This design was run with a modified .lib file in place of the original IHP SG13G2 PDK's. Gate delays, capacitances and power were changed (see the excerpt below), so these are not the results of the original IHP SG13G2. The PDK's .lef, .gds and wire RC files are unchanged.

### config.mk
export PLATFORM = ihp-sg13g2
export DESIGN_NAME = mul4_vec_scorer
export DESIGN_NICKNAME = d
export VERILOG_FILES = /design/src/rtl/mul4_pkg.sv /design/src/rtl/popcount16.sv /design/src/rtl/mul4_vec_scorer.sv
export SDC_FILE = /design/constraint.sdc
export NUM_CORES = 1
export LEC_CHECK = 0
export BUFFER_PORTS_ARGS = -buffer_cell sg13g2_buf_1
export CAP_MARGIN = 0
export CORE_MARGIN = 17
export CORE_UTILIZATION = 59
export CTS_CLUSTER_DIAMETER = 30
export DETAILED_ROUTE_END_ITERATION = 8
export LIB_FILES = /design/modified/sg13g2_stdcell_typ_1p20V_25C.lib
export PLACE_DENSITY = 0.88
export SLEW_MARGIN = 20
export SYNTH_ARGS = -nofsm -noshare
export SYNTH_HDL_FRONTEND = slang
export SYNTH_SLANG_ARGS = --single-unit
### constraint.sdc
create_clock -name clk -period 3.7 [get_ports clk]
set_input_delay 0.37 -clock clk [delete_from_list [all_inputs] [get_ports clk]]
set_output_delay 0.37 -clock clk [all_outputs]
set_load 0.005 [all_outputs]
### src/rtl/mul4_pkg.sv
// Shared constants, state encoding and helpers for the 2x2 vector multiplier scorer.
// Stimulus planes enumerate all 16 (a,b) pairs: lane i carries a=i[3:2], b=i[1:0].
// Golden planes hold the bits of the 4-bit product a*b in each lane.
package mul4_pkg;

  localparam int unsigned LANES   = 16;
  localparam int unsigned PLANES  = 4;
  localparam int unsigned PC_W    = 5;
  localparam int unsigned SCORE_W = 7;
  localparam int unsigned K_W     = 2;

  localparam logic [LANES-1:0] STIM_A1 = 16'hFF00;
  localparam logic [LANES-1:0] STIM_A0 = 16'hF0F0;
  localparam logic [LANES-1:0] STIM_B1 = 16'hCCCC;
  localparam logic [LANES-1:0] STIM_B0 = 16'hAAAA;

  localparam logic [LANES-1:0] GOLD_3 = 16'h8000;
  localparam logic [LANES-1:0] GOLD_2 = 16'h4C00;
  localparam logic [LANES-1:0] GOLD_1 = 16'h6AC0;
  localparam logic [LANES-1:0] GOLD_0 = 16'hA0A0;

  typedef enum logic [1:0] {
    IDLE  = 2'd0,
    SCORE = 2'd1,
    DONE  = 2'd2
  } scorer_state_t;

  // Golden plane for product bit k.
  function automatic logic [LANES-1:0] golden_plane(input logic [K_W-1:0] k);
    logic [LANES-1:0] g;
    case (k)
      2'd3:    g = GOLD_3;
      2'd2:    g = GOLD_2;
      2'd1:    g = GOLD_1;
      default: g = GOLD_0;
    endcase
    return g;
  endfunction

endpackage

### src/rtl/popcount16.sv
// Combinational population count of a 16-bit vector.
// Ports: vec (16-bit input), count_c (5-bit count, 0..16).
module popcount16
  import mul4_pkg::*;
(
  input  logic [LANES-1:0] vec,
  output logic [PC_W-1:0]  count_c
);

  always_comb begin
    count_c = '0;
    for (int i = 0; i < int'(LANES); i++) begin
      count_c = count_c + PC_W'(vec[i]);
    end
  end

endmodule

### src/rtl/mul4_vec_scorer.sv
// Fitness scorer for bit-sliced 2x2 vector multiplier candidates.
// Drives constant exhaustive stimulus, accepts a candidate's four result planes,
// counts bits matching the golden product one plane per cycle, emits the score
// and tracks the best candidate seen since reset or clear.
// Ports:
//   clk, rst                 - clock, synchronous active-high reset
//   a1,a0,b1,b0              - constant stimulus planes
//   in_valid/in_ready/in_id  - candidate handshake and identifier
//   y3..y0                   - candidate result planes
//   out_valid/out_ready      - score handshake
//   out_id/out_score         - identifier and matching-bit count (0..64)
//   best_valid/score/id      - best tracker
//   clear_best               - clears the best tracker
module mul4_vec_scorer
  import mul4_pkg::*;
#(
  parameter int unsigned ID_W = 8
) (
  input  logic                 clk,
  input  logic                 rst,
  output logic [LANES-1:0]     a1,
  output logic [LANES-1:0]     a0,
  output logic [LANES-1:0]     b1,
  output logic [LANES-1:0]     b0,
  input  logic                 in_valid,
  output logic                 in_ready,
  input  logic [ID_W-1:0]      in_id,
  input  logic [LANES-1:0]     y3,
  input  logic [LANES-1:0]     y2,
  input  logic [LANES-1:0]     y1,
  input  logic [LANES-1:0]     y0,
  output logic                 out_valid,
  input  logic                 out_ready,
  output logic [ID_W-1:0]      out_id,
  output logic [SCORE_W-1:0]   out_score,
  output logic                 best_valid,
  output logic [SCORE_W-1:0]   best_score,
  output logic [ID_W-1:0]      best_id,
  input  logic                 clear_best
);

  scorer_state_t state, state_nxt;

  logic [K_W-1:0]               k;
  logic [PLANES-1:0][LANES-1:0] y_q;
  logic [ID_W-1:0]              id_q;
  logic [SCORE_W-1:0]           acc;
  logic [SCORE_W-1:0]           acc_sum_c;
  logic [LANES-1:0]             match_c;
  logic [PC_W-1:0]              plane_pc_c;
  logic                         accept_c;
  logic                         handshake_c;
  logic                         last_plane_c;

  // Stimulus is wired constant, independent of state and reset.
  assign a1 = STIM_A1;
  assign a0 = STIM_A0;
  assign b1 = STIM_B1;
  assign b0 = STIM_B0;

  // Bits of the selected plane agreeing with the golden plane.
  assign match_c = ~(y_q[k] ^ golden_plane(k));

  popcount16 u_popcount (
    .vec     (match_c),
    .count_c (plane_pc_c)
  );

  // Max total is 4*16 = 64, so the 7-bit accumulator never wraps.
  assign acc_sum_c    = acc + SCORE_W'(plane_pc_c);
  assign last_plane_c = (k == K_W'(0));

  // State register.
  always_ff @(posedge clk) begin
    if (rst) state <= IDLE;
    else     state <= state_nxt;
  end

  // Next-state and handshake decode.
  always_comb begin
    state_nxt   = state;
    accept_c    = 1'b0;
    handshake_c = 1'b0;
    case (state)
      IDLE: begin
        if (in_valid && in_ready) begin
          accept_c  = 1'b1;
          state_nxt = SCORE;
        end
      end
      SCORE: begin
        if (last_plane_c) state_nxt = DONE;
      end
      DONE: begin
        if (out_ready) begin
          handshake_c = 1'b1;
          state_nxt   = IDLE;
        end
      end
      default: state_nxt = IDLE;
    endcase
  end

  // Candidate capture, serial accumulation and result registers.
  always_ff @(posedge clk) begin
    if (rst) begin
      k         <= '0;
      y_q       <= '0;
      id_q      <= '0;
      acc       <= '0;
      in_ready  <= 1'b0;
      out_valid <= 1'b0;
      out_score <= '0;
      out_id    <= '0;
    end else begin
      in_ready  <= (state_nxt == IDLE);
      out_valid <= (state_nxt == DONE);
      if (accept_c) begin
        y_q  <= {y3, y2, y1, y0};
        id_q <= in_id;
        acc  <= '0;
        k    <= K_W'(3);
      end else if (state == SCORE) begin
        acc <= acc_sum_c;
        k   <= k - K_W'(1);
        if (last_plane_c) begin
          out_score <= acc_sum_c;
          out_id    <= id_q;
        end
      end
    end
  end

  // Best tracker: strict improvement wins, ties keep the earlier id.
  // A clear coinciding with a handshake still loads the handshaken result.
  always_ff @(posedge clk) begin
    if (rst) begin
      best_valid <= 1'b0;
      best_score <= '0;
      best_id    <= '0;
    end else if (handshake_c &&
                 (clear_best || !best_valid || (out_score > best_score))) begin
      best_valid <= 1'b1;
      best_score <= out_score;
      best_id    <= out_id;
    end else if (clear_best) begin
      best_valid <= 1'b0;
      best_score <= '0;
      best_id    <= '0;
    end
  end

endmodule

### ihp-sg13g2_excerpts/config.mk
# From ihp-sg13g2/config.mk (excerpt)
# A value set with ?= is a default, which the design's own settings replace.
export DONT_USE_CELLS += \
sg13g2_lgcp_1 \
sg13g2_sighold \
sg13g2_slgcp_1 \
sg13g2_dfrbp_2
export MIN_ROUTING_LAYER    ?= Metal2
export MAX_ROUTING_LAYER    ?= Metal5
### ihp-sg13g2_excerpts/tech.lef
# From ihp-sg13g2/lef/sg13g2_tech.lef (excerpt)
LAYER Metal1
  TYPE ROUTING ;
  DIRECTION HORIZONTAL ;
  PITCH 0.42 ;
  WIDTH 0.16 ;
END Metal1
LAYER Metal2
  TYPE ROUTING ;
  DIRECTION VERTICAL ;
  PITCH 0.48 ;
  WIDTH 0.20 ;
END Metal2
LAYER Metal3
  TYPE ROUTING ;
  DIRECTION HORIZONTAL ;
  PITCH 0.42 ;
  WIDTH 0.20 ;
END Metal3
LAYER Metal4
  TYPE ROUTING ;
  DIRECTION VERTICAL ;
  PITCH 0.48 ;
  WIDTH 0.20 ;
END Metal4
LAYER Metal5
  TYPE ROUTING ;
  DIRECTION HORIZONTAL ;
  PITCH 0.42 ;
  WIDTH 0.20 ;
END Metal5
# From ihp-sg13g2/lef/sg13g2_stdcell.lef (excerpt)
SITE CoreSite
  CLASS CORE ;
  SIZE 0.48 BY 3.78 ;
END CoreSite
### ihp-sg13g2_excerpts/setRC.tcl
# From ihp-sg13g2/setRC.tcl (excerpt)
# Resistance in kohm and capacitance in pF, per um of wire. Final timing uses extracted values instead.
set_layer_rc -layer Metal2 -resistance 2.53519E-03 -capacitance 1.69121E-04
set_layer_rc -layer Metal3 -resistance 1.54329E-03 -capacitance 1.82832E-04
set_layer_rc -layer Metal4 -resistance 6.31424E-04 -capacitance 1.66454E-04
set_layer_rc -layer Metal5 -resistance 6.84051E-04 -capacitance 8.57431E-05
set_wire_rc -signal -resistance 2.07259E-03 -capacitance 1.73072E-04
set_wire_rc -clock -resistance 2.48603E-03 -capacitance 1.44812E-04
### ihp-sg13g2_excerpts/modified/cells.lib
/* modified .lib (not the original values) */
/* Excerpt of the modified library that the flow read. It holds, for a selection of cell families,
   the type with the most instances after synthesis of run 1. Some cells of the worst setup path
   after layout of run 1 are included. Some of that path's arcs have their delay table, with only
   the index points near the path's slews and loads. Of an arc's conditions, only those that set its
   delay on the path are kept. The other tables are samples, cut to their first index points. Other
   cells, attributes and tables are omitted. */
/* /design/modified/sg13g2_stdcell_typ_1p20V_25C.lib (modified) */
library (sg13g2_stdcell_typ_1p20V_25C) {
  delay_model : table_lookup;
  capacitive_load_unit (1,pf);
  leakage_power_unit : "1pW";
  time_unit : "1ns";
  voltage_unit : "1V";
  nom_voltage : 1.2;
  power_lut_template (POWER_7x7ds1) {
    variable_1 : input_transition_time;
    variable_2 : total_output_net_capacitance;
  }
  lu_table_template (TIMING_DELAY_7x7ds1) {
    variable_1 : input_net_transition;
    variable_2 : total_output_net_capacitance;
  }
  power_lut_template (passive_POWER_7x1ds1) {
    variable_1 : input_transition_time;
  }
  cell (sg13g2_a21oi_1) {
    area : 9.072;
    cell_leakage_power : 95.0159;
    pin (Y) {
      direction : "output";
      function : "!((A1*A2)+B1)";
      internal_power () {
        related_pin : "B1";
        rise_power (POWER_7x7ds1) {
          index_1 ("0.0186, 0.0966, 0.174");
          index_2 ("0.001, 0.0234");
          values ( \
            "0.00191816, 0.00230087", \
            "0.00186732, 0.00208801", \
            "0.00199903, 0.00202253" \
          );
        }
      }
    }
    pin (A1) {
      direction : "input";
      capacitance : 0.0039181;
    }
    pin (A2) {
      direction : "input";
      capacitance : 0.00396434;
    }
    pin (B1) {
      direction : "input";
      capacitance : 0.00374178;
    }
  }
  cell (sg13g2_a22oi_1) {
    area : 10.8486;
    pin (Y) {
      direction : "output";
      function : "!((A1*A2)+(B1*B2))";
      timing () {
        related_pin : "B2";
        timing_sense : negative_unate;
        timing_type : combinational;
        when : "(A1 * !A2)";
        cell_rise (TIMING_DELAY_7x7ds1) {
          index_1 ("0.174, 0.3294, 0.6408");
          index_2 ("0.001, 0.0234");
          values ( \
            "0.102896, 0.272902", \
            "0.128935, 0.338181", \
            "0.164108, 0.438071" \
          );
        }
      }
    }
    pin (A1) {
      direction : "input";
      capacitance : 0.00403469;
    }
    pin (A2) {
      direction : "input";
      capacitance : 0.0040244;
    }
    pin (B1) {
      direction : "input";
      capacitance : 0.00394923;
    }
    pin (B2) {
      direction : "input";
      capacitance : 0.00392001;
    }
  }
  cell (sg13g2_and2_1) {
    area : 9.072;
    cell_leakage_power : 116.969;
    pin (X) {
      direction : "output";
      function : "(A*B)";
      timing () {
        related_pin : "A";
        timing_sense : positive_unate;
        timing_type : combinational;
        cell_rise (TIMING_DELAY_7x7ds1) {
          index_1 ("0.0186, 0.0966");
          index_2 ("0.001, 0.0234");
          values ( \
            "0.0729272, 0.14859", \
            "0.108336, 0.18507" \
          );
        }
      }
    }
    pin (A) {
      direction : "input";
      capacitance : 0.00261884;
    }
    pin (B) {
      direction : "input";
      capacitance : 0.0026122;
    }
  }
  cell (sg13g2_buf_1) {
    area : 7.2576;
    cell_leakage_power : 146.722;
    pin (X) {
      direction : "output";
      function : "A";
      timing () {
        related_pin : "A";
        timing_sense : positive_unate;
        timing_type : combinational;
        cell_rise (TIMING_DELAY_7x7ds1) {
          index_1 ("0.0966, 0.174, 0.3294");
          index_2 ("0.001, 0.0234, 0.039, 0.0648, 0.108, 0.18");
          values ( \
            "0.0514441, 0.0925214, 0.119582, 0.164108, 0.238715, 0.362809", \
            "0.0643486, 0.105883, 0.132893, 0.177493, 0.252, 0.376282", \
            "0.082403, 0.125676, 0.152635, 0.197034, 0.271454, 0.395616" \
          );
        }
      }
    }
    pin (A) {
      direction : "input";
      capacitance : 0.00298767;
    }
  }
  cell (sg13g2_dfrbpq_1) {
    area : 48.9888;
    cell_leakage_power : 801.51;
    pin (Q) {
      direction : "output";
      function : "IQ";
      timing () {
        related_pin : "CLK";
        timing_sense : non_unate;
        timing_type : rising_edge;
        cell_rise (TIMING_DELAY_7x7ds1) {
          index_1 ("0.0186, 0.0966, 0.174");
          index_2 ("0.039, 0.0648, 0.108, 0.18");
          values ( \
            "0.278116, 0.353579, 0.479098, 0.688234", \
            "0.318291, 0.393378, 0.51898, 0.72825", \
            "0.345105, 0.420181, 0.545744, 0.75493" \
          );
        }
      }
    }
    pin (CLK) {
      direction : "input";
      capacitance : 0.00276968;
      internal_power () {
        rise_power (passive_POWER_7x1ds1) {
          index_1 ("0.0186, 0.0966");
          values ( \
            "0.0149132, 0.0143917" \
          );
        }
      }
    }
    pin (D) {
      direction : "input";
      capacitance : 0.00141962;
    }
    pin (RESET_B) {
      direction : "input";
      capacitance : 0.00508666;
    }
    ff (IQ,IQN) {
      clear : "RESET_B'";
      clocked_on : "CLK";
      next_state : "D";
    }
  }
  cell (sg13g2_inv_1) {
    area : 5.4432;
    cell_leakage_power : 53.5527;
    pin (Y) {
      direction : "output";
      function : "!(A)";
      timing () {
        related_pin : "A";
        timing_sense : negative_unate;
        timing_type : combinational;
        cell_rise (TIMING_DELAY_7x7ds1) {
          index_1 ("0.0186, 0.0966, 0.174");
          index_2 ("0.001, 0.0234");
          values ( \
            "0.0215929, 0.0891417", \
            "0.0418251, 0.133748", \
            "0.0519323, 0.169082" \
          );
        }
      }
    }
    pin (A) {
      direction : "input";
      capacitance : 0.00272408;
    }
  }
  cell (sg13g2_mux4_1) {
    area : 38.1024;
    cell_leakage_power : 730.011;
    pin (X) {
      direction : "output";
      function : "(A0*(!S0*!S1))+(A1*(S0*!S1))+(A2*(!S0*S1))+(A3*(S0*S1))";
      timing () {
        related_pin : "S0";
        timing_sense : negative_unate;
        timing_type : combinational;
        when : "(A2 * !A3 * S1)";
        cell_fall (TIMING_DELAY_7x7ds1) {
          index_1 ("0.0966, 0.174, 0.3294, 0.6408");
          index_2 ("0.0234, 0.039");
          values ( \
            "0.192291, 0.216895", \
            "0.207644, 0.231981", \
            "0.230197, 0.254435", \
            "0.264228, 0.288385" \
          );
        }
      }
    }
    pin (A0) {
      direction : "input";
      capacitance : 0.00283805;
    }
    pin (A1) {
      direction : "input";
      capacitance : 0.00281493;
    }
    pin (A2) {
      direction : "input";
      capacitance : 0.00283667;
    }
    pin (A3) {
      direction : "input";
      capacitance : 0.00289967;
    }
    pin (S0) {
      direction : "input";
      capacitance : 0.00841376;
    }
    pin (S1) {
      direction : "input";
      capacitance : 0.00511841;
    }
  }
  cell (sg13g2_nand2_1) {
    area : 7.2576;
    cell_leakage_power : 64.184;
    pin (Y) {
      direction : "output";
      function : "!(A*B)";
      internal_power () {
        related_pin : "B";
        rise_power (POWER_7x7ds1) {
          index_1 ("0.0186, 0.0966");
          index_2 ("0.001, 0.0234");
          values ( \
            "0.00245523, 0.00264093", \
            "0.00226322, 0.00246959" \
          );
        }
      }
    }
    pin (A) {
      direction : "input";
      capacitance : 0.00300137;
    }
    pin (B) {
      direction : "input";
      capacitance : 0.00309724;
    }
  }
  cell (sg13g2_nand4_1) {
    area : 10.8864;
    pin (Y) {
      direction : "output";
      function : "!(A*B*C*D)";
      timing () {
        related_pin : "D";
        timing_sense : negative_unate;
        timing_type : combinational;
        cell_fall (TIMING_DELAY_7x7ds1) {
          index_1 ("0.0966, 0.174, 0.3294");
          index_2 ("0.0234, 0.039");
          values ( \
            "0.19719, 0.280769", \
            "0.213136, 0.297081", \
            "0.24073, 0.326786" \
          );
        }
      }
    }
    pin (A) {
      direction : "input";
      capacitance : 0.00298587;
    }
    pin (B) {
      direction : "input";
      capacitance : 0.00313075;
    }
    pin (C) {
      direction : "input";
      capacitance : 0.00315023;
    }
    pin (D) {
      direction : "input";
      capacitance : 0.00311931;
    }
  }
  cell (sg13g2_nor2_1) {
    area : 7.2576;
    cell_leakage_power : 98.679;
    pin (Y) {
      direction : "output";
      function : "!(A+B)";
    }
    pin (A) {
      direction : "input";
      capacitance : 0.00288865;
    }
    pin (B) {
      direction : "input";
      capacitance : 0.00277311;
    }
  }
  cell (sg13g2_nor4_1) {
    area : 10.8864;
    pin (Y) {
      direction : "output";
      function : "!(A+B+C+D)";
      timing () {
        related_pin : "B";
        timing_sense : negative_unate;
        timing_type : combinational;
        cell_rise (TIMING_DELAY_7x7ds1) {
          index_1 ("0.0186, 0.0966");
          index_2 ("0.001, 0.0234");
          values ( \
            "0.118741, 0.404263", \
            "0.145557, 0.432394" \
          );
        }
      }
    }
    pin (A) {
      direction : "input";
      capacitance : 0.00283741;
    }
    pin (B) {
      direction : "input";
      capacitance : 0.00285285;
    }
    pin (C) {
      direction : "input";
      capacitance : 0.00282371;
    }
    pin (D) {
      direction : "input";
      capacitance : 0.00269096;
    }
  }
  cell (sg13g2_o21ai_1) {
    area : 9.072;
    cell_leakage_power : 153.234;
    pin (Y) {
      direction : "output";
      function : "!((A1+A2)*B1)";
      timing () {
        related_pin : "A2";
        timing_sense : negative_unate;
        timing_type : combinational;
        cell_rise (TIMING_DELAY_7x7ds1) {
          index_1 ("0.0186, 0.0966");
          index_2 ("0.001, 0.0234");
          values ( \
            "0.0637473, 0.235837", \
            "0.0958082, 0.274671" \
          );
        }
      }
    }
    pin (A1) {
      direction : "input";
      capacitance : 0.00411329;
    }
    pin (A2) {
      direction : "input";
      capacitance : 0.00407553;
    }
    pin (B1) {
      direction : "input";
      capacitance : 0.00391575;
    }
  }
  cell (sg13g2_or2_1) {
    area : 9.072;
    cell_leakage_power : 98.8097;
    pin (X) {
      direction : "output";
      function : "(A+B)";
      timing () {
        related_pin : "A";
        timing_sense : positive_unate;
        timing_type : combinational;
        cell_rise (TIMING_DELAY_7x7ds1) {
          index_1 ("0.0186, 0.0966");
          index_2 ("0.001, 0.0234");
          values ( \
            "0.0653854, 0.141916", \
            "0.108495, 0.185632" \
          );
        }
      }
    }
    pin (A) {
      direction : "input";
      capacitance : 0.00340687;
    }
    pin (B) {
      direction : "input";
      capacitance : 0.00317003;
    }
  }
  cell (sg13g2_tiehi) {
    area : 7.2576;
    cell_leakage_power : 62.7114;
    pin (L_HI) {
      direction : "output";
      function : "1";
    }
  }
  cell (sg13g2_xnor2_1) {
    area : 14.5152;
    cell_leakage_power : 282.412;
    pin (Y) {
      direction : "output";
      function : "!(A^B)";
      timing () {
        related_pin : "A";
        timing_sense : non_unate;
        timing_type : combinational;
        cell_rise (TIMING_DELAY_7x7ds1) {
          index_1 ("0.0186, 0.0966");
          index_2 ("0.001, 0.0234, 0.039");
          values ( \
            "0.0337256, 0.115577, 0.171335", \
            "0.0508014, 0.135521, 0.191505" \
          );
        }
      }
    }
    pin (A) {
      direction : "input";
      capacitance : 0.00646506;
    }
    pin (B) {
      direction : "input";
      capacitance : 0.00585156;
    }
  }
}
Results with the modified .lib:
### Yosys cells after proc, flatten, opt, wreduce, memory -nomap -nowiden

Cells that the tools add are included.

* output and inout bits: 97
* bits in read-only memories: 0
* latch bits: 0
* bits in writable memories: 0
* logic and storage cells: 74
* memories: 0
* flip-flop bits (word level): 116

* add/sub/neg operators: 17
* $lt $le $gt $ge: 2
* shift-type cells: 0
* div/mod/pow operators: 0
* muxes and demuxes: 19
* reductions and logical operators: 12
* bitwise operators: 3
* multiply operators: 0
* equality and inequality tests: 6

Operator list (count)
* $add A5 B1 Y5: 14
* $pmux W16 S3: 1
* $bmux W16 S2: 1
* $mux W16: 1
* $mux W8: 2
* $not A16 Y16: 1
* $xor A16 B16 Y16: 1
* $mux W7: 2
* $mux W2: 5
* $eq A2 B2 Y1 const B: 4
* $add A7 B5 Y7: 1
* $gt A7 B7 Y1: 1
* $logic_not A2 Y1: 3
* $mux W1: 6
* $pmux W2 S3: 1
* $eq A2 B1 Y1 const B: 2
* $reduce_bool A2 Y1: 2
* $lt A2 B3 Y1 const B: 1
* $reduce_and A3 Y1: 1
* $add A1 B1 Y2: 1
* $logic_and A1 B1 Y1: 2
* $logic_or A1 B1 Y1: 2
* $reduce_or A2 Y1: 1
* $sub A2 B1 Y2 const B: 1
* other kinds (2): 2

### Longest topological paths before layout

Gate-level depths: netlist of run 1.

* depth after elaboration: 20
* gate-level depth with buffers: 18

### Cells and area by module

A second synthesis of run 1 with hierarchy kept.

* cells, all modules: 795
* area total of the unflattened synthesis: 12072.8 sq um

By module, submodules not included
* mul4_vec_scorer: area each 10924.5 sq um, times used 1, seq. area each 5633.7 sq um, cells each 684
* popcount16: area each 1148.4 sq um, times used 1, seq. area each 0.0 sq um, cells each 111

### Least setup slack after synthesis of run 1

Ideal clock, no wire load.

* path type: register to register
* from: register k[0]
* to: register acc[5]
* buffers on the path: 2
* library setup time: 0.123 ns
* clock period less this slack: 2.333 ns
* data required time: 3.577 ns
* data arrival time: 2.210 ns
* stages on the path, launching flop included: 17
* path slack: 1.367 ns
* cells stage by stage: dfrbpq_1 buf_8 buf_8 mux4_1 o21ai_1 nand2b_1 a221oi_1 o21ai_1 a21oi_2 or3_2 a22oi_1 a221oi_1 and4_1 a21oi_2 and4_2 nor3_2 mux2_1

* cells in the longest elaborated chain, start to end: 20

Ends and longest elaborated chain
* from (decl): RTL line mul4_vec_scorer.sv:44 `logic [K_W-1:0] k;`
* from (signal assigned): RTL line mul4_vec_scorer.sv:125 `k <= k - K_W'(1);`
* $bmux W16 S2: RTL line mul4_vec_scorer.sv:62 `assign match_c = ~(y_q[k] ^ golden_plane(k));`
* $mux W16 (not written as such): RTL line mul4_vec_scorer.sv:62
* $xor A16 B16 Y16 *: RTL line mul4_vec_scorer.sv:62
* $not A16 Y16 *: RTL line mul4_vec_scorer.sv:62
* $add A1 B1 Y2: RTL line popcount16.sv:13 `count_c = count_c + PC_W'(vec[i]);`
* $add A5 B1 Y5 (13 in series): RTL line popcount16.sv:13
* $add A5 B1 Y5 *: RTL line popcount16.sv:13
* $add A7 B5 Y7 *: RTL line mul4_vec_scorer.sv:70 `assign acc_sum_c = acc + SCORE_W'(plane_pc_c);`
* to (signal assigned): RTL line mul4_vec_scorer.sv:124 `acc <= acc_sum_c;`
* to (decl): RTL line mul4_vec_scorer.sv:47 `logic [SCORE_W-1:0] acc;`

Mark *: on every way between the ends. The rest lies on a longest branch, timed or not. The select of a mux whose other input is x is not followed.
A chain may end at the register's enable or synchronous reset.

### Worst setup path after layout of run 1

* from: register k[0]
* to: register out_score[4]

* cells in the longest elaborated chain, start to end: 20

Ends and longest elaborated chain
* $bmux W16 S2: RTL line mul4_vec_scorer.sv:62
* $mux W16 (not written as such): RTL line mul4_vec_scorer.sv:62
* $xor A16 B16 Y16: RTL line mul4_vec_scorer.sv:62
* $not A16 Y16: RTL line mul4_vec_scorer.sv:62
* $add A1 B1 Y2: RTL line popcount16.sv:13
* $add A5 B1 Y5 (14 in series): RTL line popcount16.sv:13
* $add A7 B5 Y7: RTL line mul4_vec_scorer.sv:70
* to (signal assigned): RTL line mul4_vec_scorer.sv:127 `out_score <= acc_sum_c;`
* to (decl): RTL line mul4_vec_scorer.sv:35 `output logic [SCORE_W-1:0] out_score,`

Several ways; a longest one is shown, not always the timed one. The select of a mux whose other input is x is not followed.

### Cells and area after synthesis of run 1, for the excerpt's cell types

Instances and area
* nand2_1: count 198, area 1437.0 sq um
* a21oi_1: count 123, area 1115.9 sq um
* dfrbpq_1: count 115, area 5633.7 sq um
* buf_1: count 107, area 776.6 sq um
* nor2_1: count 29, area 210.5 sq um
* inv_1: count 29, area 157.9 sq um
* xnor2_1: count 22, area 319.3 sq um
* o21ai_1: count 21, area 190.5 sq um
* mux4_1: count 16, area 609.6 sq um
* and2_1: count 8, area 72.6 sq um
* nand4_1: count 7, area 76.2 sq um
* a22oi_1: count 5, area 54.2 sq um
* or2_1: count 3, area 27.2 sq um
* nor4_1: count 2, area 21.8 sq um
* tiehi: count 1, area 7.3 sq um
* types not in the excerpt (23): count 120, area 1393.5 sq um
* total: count 806, area 12103.7 sq um

### Worst setup path after layout of run 1, arc by arc

With extracted wires. A load is pins plus wire; the timer also models wire resistance, so a delay can differ from the table's value at that load.

* path type: register to register
* clock arrival at the launching flip-flop: 0.2371 ns

Arc by arc
* dfrbpq_1: timing arc CLK->Q, edges rise->rise, wire delay to the input 0.0000 ns, input transition 0.0146 ns, load 0.0662 pF, arc delay 0.3548 ns, output arrival 0.5918 ns
* buf_1: timing arc A->X, edges rise->rise, wire delay to the input 0.0004 ns, input transition 0.2848 ns, load 0.0547 pF, arc delay 0.1735 ns, output arrival 0.7658 ns
* buf_1: timing arc A->X, edges rise->rise, wire delay to the input 0.0010 ns, input transition 0.1413 ns, load 0.0870 pF, arc delay 0.2092 ns, output arrival 0.9759 ns
* mux4_1: timing arc S0->X, edges rise->fall, wire delay to the input 0.0007 ns, input transition 0.2214 ns, load 0.0343 pF, arc delay 0.2312 ns, output arrival 1.2079 ns
* xnor2_1: timing arc B->Y, edges fall->fall, wire delay to the input 0.0006 ns, input transition 0.0802 ns, load 0.0085 pF, arc delay 0.0797 ns, output arrival 1.2881 ns
* xnor2_1: timing arc A->Y, edges fall->rise, wire delay to the input 0.0001 ns, input transition 0.0450 ns, load 0.0079 pF, arc delay 0.0648 ns, output arrival 1.3530 ns
* xnor2_1: timing arc B->Y, edges rise->rise, wire delay to the input 0.0001 ns, input transition 0.0597 ns, load 0.0190 pF, arc delay 0.1069 ns, output arrival 1.4600 ns
* buf_1: timing arc A->X, edges rise->rise, wire delay to the input 0.0001 ns, input transition 0.1158 ns, load 0.0313 pF, arc delay 0.1092 ns, output arrival 1.5694 ns
* nor2b_1: timing arc A->Y, edges rise->fall, wire delay to the input 0.0004 ns, input transition 0.0829 ns, load 0.0116 pF, arc delay 0.0786 ns, output arrival 1.6484 ns
* nor4_1: timing arc B->Y, edges fall->rise, wire delay to the input 0.0000 ns, input transition 0.0574 ns, load 0.0144 pF, arc delay 0.3030 ns, output arrival 1.9515 ns
* xnor2_1: timing arc B->Y, edges rise->rise, wire delay to the input 0.0001 ns, input transition 0.3183 ns, load 0.0232 pF, arc delay 0.1884 ns, output arrival 2.1400 ns
* a21o_1: timing arc A1->X, edges rise->rise, wire delay to the input 0.0002 ns, input transition 0.1573 ns, load 0.0060 pF, arc delay 0.1665 ns, output arrival 2.3066 ns
* o21ai_1: timing arc B1->Y, edges rise->fall, wire delay to the input 0.0001 ns, input transition 0.0456 ns, load 0.0176 pF, arc delay 0.1229 ns, output arrival 2.4297 ns
* a22oi_1: timing arc B2->Y, edges fall->rise, wire delay to the input 0.0002 ns, input transition 0.1757 ns, load 0.0082 pF, arc delay 0.1580 ns, output arrival 2.5878 ns
* nand4_1: timing arc D->Y, edges rise->fall, wire delay to the input 0.0001 ns, input transition 0.1285 ns, load 0.0268 pF, arc delay 0.2221 ns, output arrival 2.8099 ns
* a21o_1: timing arc A1->X, edges fall->fall, wire delay to the input 0.0002 ns, input transition 0.2150 ns, load 0.0068 pF, arc delay 0.1823 ns, output arrival 2.9924 ns
* o21ai_1: timing arc A2->Y, edges fall->rise, wire delay to the input 0.0001 ns, input transition 0.0435 ns, load 0.0019 pF, arc delay 0.0809 ns, output arrival 3.0735 ns

* data arrival time: 3.0735 ns
* data required time: 3.7978 ns
* path slack: 0.7244 ns

Results with the modified .lib:
==> results of run 1 <==
area by class of cell:
type	instances	area [um^2]	share of cell area, %
clock buffer	62	1600	10.5
inverter	29	158	1.03
multi-input combinational	546	5400	35.3
sequential	115	5630	36.8
tie	179	1300	8.50
timing repair buffer	165	1200	7.83
flip-flops by register name (all words and copies together) (netlist names):
name        flops
acc             7
k               2
out_id          8
best_score      7
out_score       7
state           2
in_ready        1
best_id         8
id_q            8
y_q            64
best_valid      1
worst register-to-register path: stages (launching register included):
cell and delay [ps]:
dfrbpq_1 350, buf_1 170, buf_1 210, mux4_1 230
xnor2_1 80, xnor2_1 60, xnor2_1 110, buf_1 110
nor2b_1 80, nor4_1 300, xnor2_1 190, a21o_1 170
o21ai_1 120, a22oi_1 160, nand4_1 220, a21o_1 180
o21ai_1 80
cells by family (layout without fill, tap and decap cells):
family,after synthesis,after routing,synth area share (%)
xor+xnor,28,28,3.36
flops,115,115,46.5
mux,22,22,5.94
other cells,2,179,0.120
simple gates,332,332,22.4
compound gates,164,164,12.9
buf+inv,143,256,8.69
cells in the mapped netlist (3+ instances only):
cell | number | area, um^2
a21o_1 | 8 | 102
a21oi_1 | 123 | 1120
a21oi_2 | 5 | 72.6
a22oi_1 | 5 | 54.2
and2_1 | 8 | 72.6
and3_1 | 4 | 50.8
buf_1 | 107 | 777
buf_8 | 3 | 70.8
dfrbpq_1 | 115 | 5630
inv_1 | 29 | 158
mux2_1 | 6 | 109
mux4_1 | 16 | 610
nand2_1 | 198 | 1440
nand2b_1 | 25 | 227
nand3_1 | 12 | 109
nand4_1 | 7 | 76.2
nor2_1 | 29 | 210
nor2b_1 | 18 | 163
nor3_1 | 13 | 118
o21ai_1 | 21 | 191
or2_1 | 3 | 27.2
xnor2_1 | 22 | 319
xor2_1 | 6 | 87.1
per-stage QoR:
stage               utilization (%)  setup slack [ps]  hold WS [ps]  power [mW]  std cells
finish                         76.7               724           274        5.68       1096
global route                   76.7               431           254        5.91       1096
detailed placement             68.7               742           285        3.80       1034
global placement               68.7               866           283        3.76       1034
CTS                            76.7               704           258        5.66       1096
floorplan                         -              1370           278        3.61        983
where the power goes:
| group | total [mW] | internal [mW] | switching (mW) |
|---|---|---|---|
| sequential | 2.45 | 2.41 | 0.0432 |
| clock | 1.84 | 1.24 | 0.598 |
| combinational | 1.39 | 0.546 | 0.842 |
| total | 5.68 | 4.19 | 1.48 |
how the worst max path moves through the flow:
stage,startpoint,endpoint,depth (start not counted)
global placement,k[0],out_score[4],16
finish,k[0],out_score[4],16
CTS,k[0],out_score[4],16
floorplan,k[0],acc[5],16
detailed placement,k[0],out_score[4],16
global route,k[0],out_score[4],16
routing by layer:
| metal | wire length, um | vias to the layer above | GRT usage [%] | part of all wire, % |
|---|---|---|---|---|
| Metal1 | - | 3113 | - | - |
| Metal2 | 13900 | 2769 | 30.3 | 54 |
| Metal3 | 10500 | 260 | 15.9 | 40 |
| Metal4 | 1570 | 2 | 0.517 | 6.0 |
| Metal5 | 11 | - | 0 | 0.042 |
==> impl_metrics.csv, run 1 <==
group,metric,value,unit
global_route,grt_max_degree,17,
detailed_routing,drt_pre_antenna_iters,5,
finish,area_growth,26.3,%
placed_design,dp_hpwl,18.6,mm
worst_setup_path,r2r-end,"out_score[4]",
run,max-cap-violations,0,
worst_setup_path,arrival,3070,ps
worst_setup_path,slowest_stage,"dfrbpq_1",
floorplan,ios,174,
global_route,grt_pass1_vias,6207,
clocking,tritoncts,"built",
worst_setup_path,rrSetupSlack,720,ps
worst_setup_path,r2r_start,"k[0]",
logic_synthesis,synth.distinct_cells,38,
sta,finClkSkew,5.92,ps
worst_setup_path,start_kind,"flop",
clocking,clock_sinks,115,
floorplan,fp-row-count,37,
worst_hold_path,min_to,"id_q[6]",
sta,max_freq,336,MHz
worst_hold_path,hold_path_depth,3,
finish,mostFrequentLayoutCell,"nand2_1",
floorplan,taps,0,
finish,finalInstanceArea,15300,um^2
clocking,cts_buffers,49,
logic_synthesis,synthCells,806,
logic_synthesis,seq_area_frac_synth,46.5,%
detailed_routing,route.detailed.wl_per_inst,23.8,um
clocking,clk_pin_slew_worst_paths,20,ps
sta,worstMarginPinSlew,609,ps
floorplan,coreArea,19900,um^2
run_status,status,"finished with violations",
worst_setup_path,crit_type,"flop to flop",
detailed_routing,wirelength,26.1,mm
power,power.leakage,464,nW
worst_hold_path,hold_class,"input port to flop",
logic_synthesis,synth.cell_area,12100,um^2
finish,fin_nets,1162,
finish,diodes,0,
clocking,clk_latency,240,ps
detailed_routing,via_count,6144,
clocking,htree_levels,5,
placed_design,io_buffers,109,
global_route,grt_pass1_wl,40.9,mm
sta,rsz0062_at_grt,"no",
detailed_routing,antenna_left,0,
sta,drv_fanout,1,
sta,hold_viol_final,0,
floorplan,die_w,177,um
detailed_routing,drc_errors,0,
worst_setup_path,reg2reg_depth,16,
power,irDropWorstVdd,8.21,mV
global_route,antenna_found_initial,0,
sta,fin_crit_sh,80.4,%
power,power_density,371,nW/um^2
floorplan,die_h,177,um
global_route,grt.total_usage,11.3,%
detailed_routing,dr.first_iter.drc_count,385,
logic_synthesis,synth_seq_cells,115,
floorplan,dieArea,31400,um^2
sta,slew_violations,0,
clocking,cts_setup_buffers,0,
worst_setup_path,crit_path_end_kind,"flop",
placed_design,dpl_cell_area,13700,um^2
finish,layout_common_cells,"nand2_1 (198), buf_1 (178), tiehi (147)",
floorplan,initial_utilization,60.7,%
clocking,clockBufferDepth,3,
sta,max-slew-margin-rel,75.7,%
sta,min_period,2980,ps
worst_setup_path,crit_top_cell,"xnor2_1",
logic_synthesis,yosys_warnings,1,
logic_synthesis,synth_area_per_cell,15.0,um^2
sta,finalSetupTns,0,ps
run_status,failed_checks,"fanout limit",
placed_design,gp_congestion,0.538,
global_route,overflow,0,
finish,drive_above_1_share,5.57,%
worst_setup_path,crit_fanout,8,
clocking,cts_resized,0,
worst_setup_path,cp_cell_sequence,"buf_1 > buf_1 > mux4_1 > xnor2_1 > xnor2_1 > xnor2_1 > buf_1 > nor2b_1 > nor4_1 > xnor2_1 > a21o_1 > o21ai_1 > a22oi_1 > nand4_1 > a21o_1 > o21ai_1",
worst_setup_path,max_stage_delay,350,ps
logic_synthesis,ys.flop_type,"dfrbpq_1",
finish,n_fill_cell,810,
worst_setup_path,required,3800,ps
sta,setup_violations,0,
worst_setup_path,crit_family,"compound AO/OA/AOI/OAI gates",
worst_hold_path,hold_start,"in_id[6]",
worst_setup_path,cp_num_buf_inv,3,
clocking,cts-root-buf,"buf_8",
clocking,hold_buffers,0,
detailed_routing,viasPerCell,5.61,
Note: power is estimated with default switching activity, not from simulation.
==> inputs of run 2 (changes only) <==
--- a/config.mk
+++ b/config.mk
@@ -8,11 +8,11 @@
 export BUFFER_PORTS_ARGS = -buffer_cell sg13g2_buf_1
 export CAP_MARGIN = 0
 export CORE_MARGIN = 17
-export CORE_UTILIZATION = 59
+export CORE_UTILIZATION = 50
 export CTS_CLUSTER_DIAMETER = 30
 export DETAILED_ROUTE_END_ITERATION = 8
 export LIB_FILES = /design/modified/sg13g2_stdcell_typ_1p20V_25C.lib
-export PLACE_DENSITY = 0.88
+export PLACE_DENSITY = 0.79
 export SLEW_MARGIN = 20
 export SYNTH_ARGS = -nofsm -noshare
 export SYNTH_HDL_FRONTEND = slang
==> constraint.sdc (replaced) <==
create_clock -name clk -period 2.7 [get_ports clk]
set_input_delay 0.27 -clock clk [delete_from_list [all_inputs] [get_ports clk]]
set_output_delay 0.27 -clock clk [all_outputs]
set_load 0.005 [all_outputs]
Results with the modified .lib:
==> impl_metrics.csv, run 2 (synthesis results as in run 1) <==
group,metric,value,unit
global_route,grt_pass1_wl,37.9,mm
sta,hold_viol_final,0,
run_status,failed_checks,"fanout limit",
sta,hold_slack,175,ps
sta,setup_violations,0,
detailed_routing,wirelength,23.9,mm
clocking,cts-root-buf,"buf_8",
floorplan,initial_utilization,51.6,%
finish,multiInputGateArea,5430,um^2
worst_setup_path,max_stage_delay,300,ps
sta,max_freq,395,MHz
finish,n_fill_cell,1177,
run_status,status,"finished with violations",
worst_setup_path,rrSetupSlack,170,ps
global_route,grt_max_degree,17,
floorplan,coreArea,23400,um^2
detailed_routing,via_count,5715,
placed_design,dp_hpwl,18.7,mm
global_route,grt_pass1_vias,6015,
finish,fin_nets,1168,
worst_setup_path,crit_fanout,6,
placed_design,gp_congestion,0.594,
floorplan,die_w,190,um
worst_setup_path,crit_path_end_kind,"flop",
sta,max-slew-margin-rel,79.6,%
worst_setup_path,slowest_stage,"a221oi_1",
placed_design,dp_slack,45.1,ps
detailed_routing,dr.first_iter.drc_count,235,
worst_setup_path,start_kind,"flop",
global_route,antenna_found_initial,0,
sta,drv_fanout,1,
clocking,clk_latency,240,ps
detailed_routing,route.metal4.wl,371,um
detailed_routing,wl_metal3,10.4,mm
detailed_routing,route.detailed.wl_per_inst,21.7,um
power,power_density,506,nW/um^2
floorplan,dieArea,35900,um^2
clocking,htree_levels,5,
clocking,clockBufferDepth,3,
floorplan,taps,0,
floorplan,fp-row-count,40,
clocking,tritoncts,"built",
sta,finClkSkew,8.20,ps
finish,largest-register,"y_q",
finish,mostFrequentLayoutCell,"nand2_1",
finish,diodes,0,
finish,regArea,5640,um^2
clocking,clock_sinks,115,
worst_hold_path,hold_start,"y1[9]",
floorplan,die_h,190,um
run,max-cap-violations,0,
sta,fin_crit_sh,93.8,%
clocking,clk_pin_slew_worst_paths,10,ps
global_route,overflow,0,
finish,drive_above_1_share,6.35,%
power,irDropWorstVdd,8.46,mV
finish,area_growth,27.0,%
detailed_routing,drt-metal2-wl,13.2,mm
worst_setup_path,r2r_start,"k[0]",
worst_setup_path,arrival,2650,ps
sta,slew_violations,0,
floorplan,ios,174,
detailed_routing,viasPerCell,5.19,
worst_setup_path,reg2reg_depth,14,
power,power.leakage,676,nW
finish,layout_common_cells,"nand2_1 (198), buf_1 (179), tiehi (147)",
sta,setup_ws,168,ps
sta,min_period,2530,ps
worst_hold_path,hold_path_depth,3,
clocking,hold_buffers,0,
worst_hold_path,hold_class,"input port to flop",
worst_setup_path,crit_type,"flop to flop",
worst_setup_path,cp_cell_sequence,"mux4_1 > o21ai_1 > nand2b_1 > a221oi_1 > o21ai_1 > a21oi_2 > or3_2 > a22oi_1 > a221oi_1 > and4_1 > a21oi_2 > and4_2 > nor3_2 > mux2_1",
global_route,grt.total_usage,8.96,%
finish,largest_reg_flops,64,
detailed_routing,antenna_left,0,
placed_design,io_buffers,109,
detailed_routing,drt_pre_antenna_iters,4,
worst_hold_path,min_to,"y_q[25]",
worst_setup_path,required,2820,ps
detailed_routing,drc_errors,0,
sta,worstMarginPinSlew,512,ps
clocking,cts_buffers,49,
worst_setup_path,r2r-end,"acc[5]",
==> run 2: changes by cell type in the layout (fill, tap and decap cells not counted) <==
cell / change
nor3_1: -1
dfrbpq_2: +1
a21oi_1: -1
nor3_2: +1
nor4_1: -1
buf_1: +1
dfrbpq_1: -1
nor4_2: +1
buf_4: +1
buf_2: +4
a21oi_2: +1
==> run 2: cell type report <==
| type | instances | area share [%] |
|---|---|---|
| Sequential cell | 115 | 36.7 |
| Multi-Input combinational cell | 546 | 35.3 |
| Clock buffer | 62 | 10.4 |
| Tie cell | 179 | 8.45 |
| Timing Repair Buffer | 171 | 8.17 |
| Inverter | 29 | 1.03 |
==> run 2: how the worst max path moves through the flow <==
stage / from / slack, ps / to / cells past startpoint
2_1_floorplan: k[0] / 370 / acc[5] / 16
6_report: k[0] / 170 / acc[5] / 14
4_1_cts: k[0] / 20 / out_score[4] / 15
5_1_grt: k[1] / -2 / out_score[5] / 14
3_3_place_gp: k[0] / 110 / out_score[4] / 15
3_5_place_dp: k[0] / 50 / out_score[4] / 15
==> run 2: critical path, delay by kind of cell (launching register included) <==
family | cells | cell delay (ps)
and+or+nand+nor | 5 | 730
AOI/OAI and AO/OA | 7 | 1110
DFF | 1 | 260
muxes | 2 | 310
==> run 2: per-stage QoR <==
stage / TNS (ps) / total power, mW / cells / util [%] / area [um^2]
6_report: 0 / 7.78 / 1102 / 65.6 / 15400
5_1_grt: -1.93 / 8.09 / 1102 / 65.6 / 15400
4_1_cts: 0 / 7.69 / 1096 / 65.2 / 15300
3_5_place_dp: 0 / 5.19 / 1034 / 58.4 / 13700
3_3_place_gp: 0 / 5.16 / 1034 / 58.4 / 13700
2_1_floorplan: 0 / 4.94 / 983 / - / 13400
==> run 2: power by group <==
group | internal (mW) | switching, mW
clock | 1.70 | 0.787
sequential | 3.30 | 0.0540
combinational | 0.809 | 1.13
==> run 2: routing by layer <==
layer   track usage (%)  vias up  part of all wire [%]
Metal5                0        -                     0
Metal4                0        0                   1.6
Metal3             13.9       62                    43
Metal2             22.9     2527                    55
Metal1                -     3126                     -
==> run 2: repair_timing <==
item                       in CTS  in global routing
setup buffers                   0                  6
resized for setup               0                  4
setup endpoints to repair       0                 10
==> inputs of run 3 (changes only) <==
--- a/config.mk
+++ b/config.mk
@@ -13,6 +13,7 @@
 export DETAILED_ROUTE_END_ITERATION = 8
 export LIB_FILES = /design/modified/sg13g2_stdcell_typ_1p20V_25C.lib
 export PLACE_DENSITY = 0.79
+export RECOVER_POWER = 100
 export SLEW_MARGIN = 20
 export SYNTH_ARGS = -nofsm -noshare
 export SYNTH_HDL_FRONTEND = slang
Results with the modified .lib:
==> impl_metrics.csv, run 3 (synthesis results as in run 1) <==
group,metric,value,unit
finish,finalInstanceArea,15400,um^2
global_route,grt_pass1_wl,37.9,mm
power,power_density,505,nW/um^2
detailed_routing,route.metal4.wl,363,um
worst_hold_path,hold_class,"input port to flop",
detailed_routing,dr.first_iter.drc_count,236,
clocking,cts_buffers,49,
floorplan,die_h,190,um
worst_hold_path,hold_start,"y1[9]",
detailed_routing,drc_errors,0,
worst_setup_path,crit_type,"flop to flop",
detailed_routing,viasPerCell,5.18,
detailed_routing,drt_pre_antenna_iters,4,
sta,finClkSkew,8.11,ps
worst_setup_path,start_kind,"flop",
sta,hold_slack,175,ps
sta,slew_violations,0,
worst_setup_path,r2r-end,"acc[5]",
sta,worstMarginPinSlew,512,ps
run,max-cap-violations,0,
detailed_routing,route.detailed.wl_per_inst,21.7,um
worst_setup_path,arrival,2660,ps
finish,mostFrequentLayoutCell,"nand2_1",
clocking,clock_sinks,115,
power,total_power,7.76,mW
worst_hold_path,hold_path_depth,3,
sta,min_period,2540,ps
floorplan,ios,174,
sta,hold_viol_final,0,
worst_setup_path,rrSetupSlack,160,ps
detailed_routing,wl_metal3,10.4,mm
worst_setup_path,r2r_start,"k[0]",
sta,max_freq,393,MHz
finish,layout_common_cells,"nand2_1 (198), buf_1 (180), tiehi (147)",
floorplan,fp-row-count,40,
power,pwr-share-clk,32.0,%
run_status,status,"finished with violations",
power,switching_share,25.3,%
sta,setup_violations,0,
placed_design,gp_congestion,0.594,
finish,layout.cells.non_filler,1102,
clocking,clockBufferDepth,3,
global_route,overflow,0,
detailed_routing,via_count,5709,
sta,setup_ws,157,ps
sta,fin_crit_sh,94.2,%
clocking,clk_pin_slew_worst_paths,10,ps
finish,final_util,65.5,%
global_route,grt.total_usage,8.96,%
finish,diodes,0,
sta,finalSetupTns,0,ps
detailed_routing,drt-metal2-wl,13.2,mm
global_route,antenna_found_initial,0,
sta,drv_fanout,1,
worst_hold_path,min_to,"y_q[25]",
power,power.switching,1.96,mW
worst_setup_path,crit_path_end_kind,"flop",
floorplan,initial_utilization,51.6,%
finish,fin_nets,1168,
power,comb_power_share,24.7,%
clocking,cts-root-buf,"buf_8",
worst_setup_path,crit_fanout,6,
floorplan,dieArea,35900,um^2
power,p_seq_share,43.3,%
finish,n_fill_cell,1180,
detailed_routing,topRoutingLayerUsed,"Metal4",
clocking,clk_latency,240,ps
detailed_routing,antenna_left,0,
floorplan,coreArea,23400,um^2
clocking,htree_levels,5,
finish,drive_above_1_share,6.08,%
power,internal_power,5.80,mW
global_route,grt_pass1_vias,6015,
worst_setup_path,reg2reg_depth,14,
global_route,grt_max_degree,17,
detailed_routing,wirelength,23.9,mm
finish,area_growth,26.9,%
floorplan,taps,0,
placed_design,io_buffers,109,
finish,largest-register,"y_q",
clocking,tritoncts,"built",
power,power.leakage,676,nW
finish,largest_reg_flops,64,
placed_design,dpl_cell_area,13700,um^2
sta,max-slew-margin-rel,79.6,%
floorplan,die_w,190,um
clocking,hold_buffers,0,
worst_setup_path,required,2820,ps
run_status,failed_checks,"fanout limit",
placed_design,dpl.cell_count,1034,
power,irDropWorstVdd,12.1,mV
placed_design,dp_hpwl,18.7,mm
placed_design,dp_slack,45.1,ps
==> run 3: worst max-delay path by stage <==
stage	startpoint	end	slack, ps	cells after the start
6_report	k[0]	acc[5]	160	14
4_1_cts	k[0]	out_score[4]	20	15
2_1_floorplan	k[0]	acc[5]	370	16
5_1_grt	k[1]	out_score[5]	-2	14
3_5_place_dp	k[0]	out_score[4]	50	15
3_3_place_gp	k[0]	out_score[4]	110	15
==> run 3: what timing repair did <==
| action | in CTS | in global routing |
|---|---|---|
| setup buffers | 0 | 6 |
| setup endpoints to repair | 0 | 10 |
| resized for setup | 0 | 4 |
==> run 3: final cells by class <==
cell class              instances  area [um^2]  area share, %
tie cells                     179         1300           8.46
clock buffers                  62         1600           10.4
inverters                      29          158           1.03
repair buffers                171         1250           8.13
flip-flops and latches        115         5640           36.7
multi-input cells             546         5420           35.3
==> run 3: routing by layer <==
layer / track usage, % / vias up
Metal5: 0 / -
Metal4: 0 / 0
Metal3: 13.9 / 59
Metal2: 22.9 / 2524
Metal1: - / 3126
==> run 3: power by group through the flow <==
stage / combinational (mW) / sequential (mW) / clock, mW
finish: 1.92 / 3.36 / 2.48
global route: 2.10 / 3.37 / 2.59
CTS: 1.83 / 3.36 / 2.50
detailed placement: 1.82 / 3.37 / 0
global placement: 1.79 / 3.37 / 0
floorplan: 1.59 / 3.35 / 0
==> run 3: worst max-delay path: stages, from the launching register on <==
cell and delay [ps]:
dfrbpq_2 260, mux4_1 200, o21ai_1 110, nand2b_1 50, a221oi_1 300, o21ai_1 180, a21oi_2 110, or3_2 150
a22oi_1 70, a221oi_1 290, and4_1 250, a21oi_1 60, and4_2 160, nor3_2 120, mux2_1 110
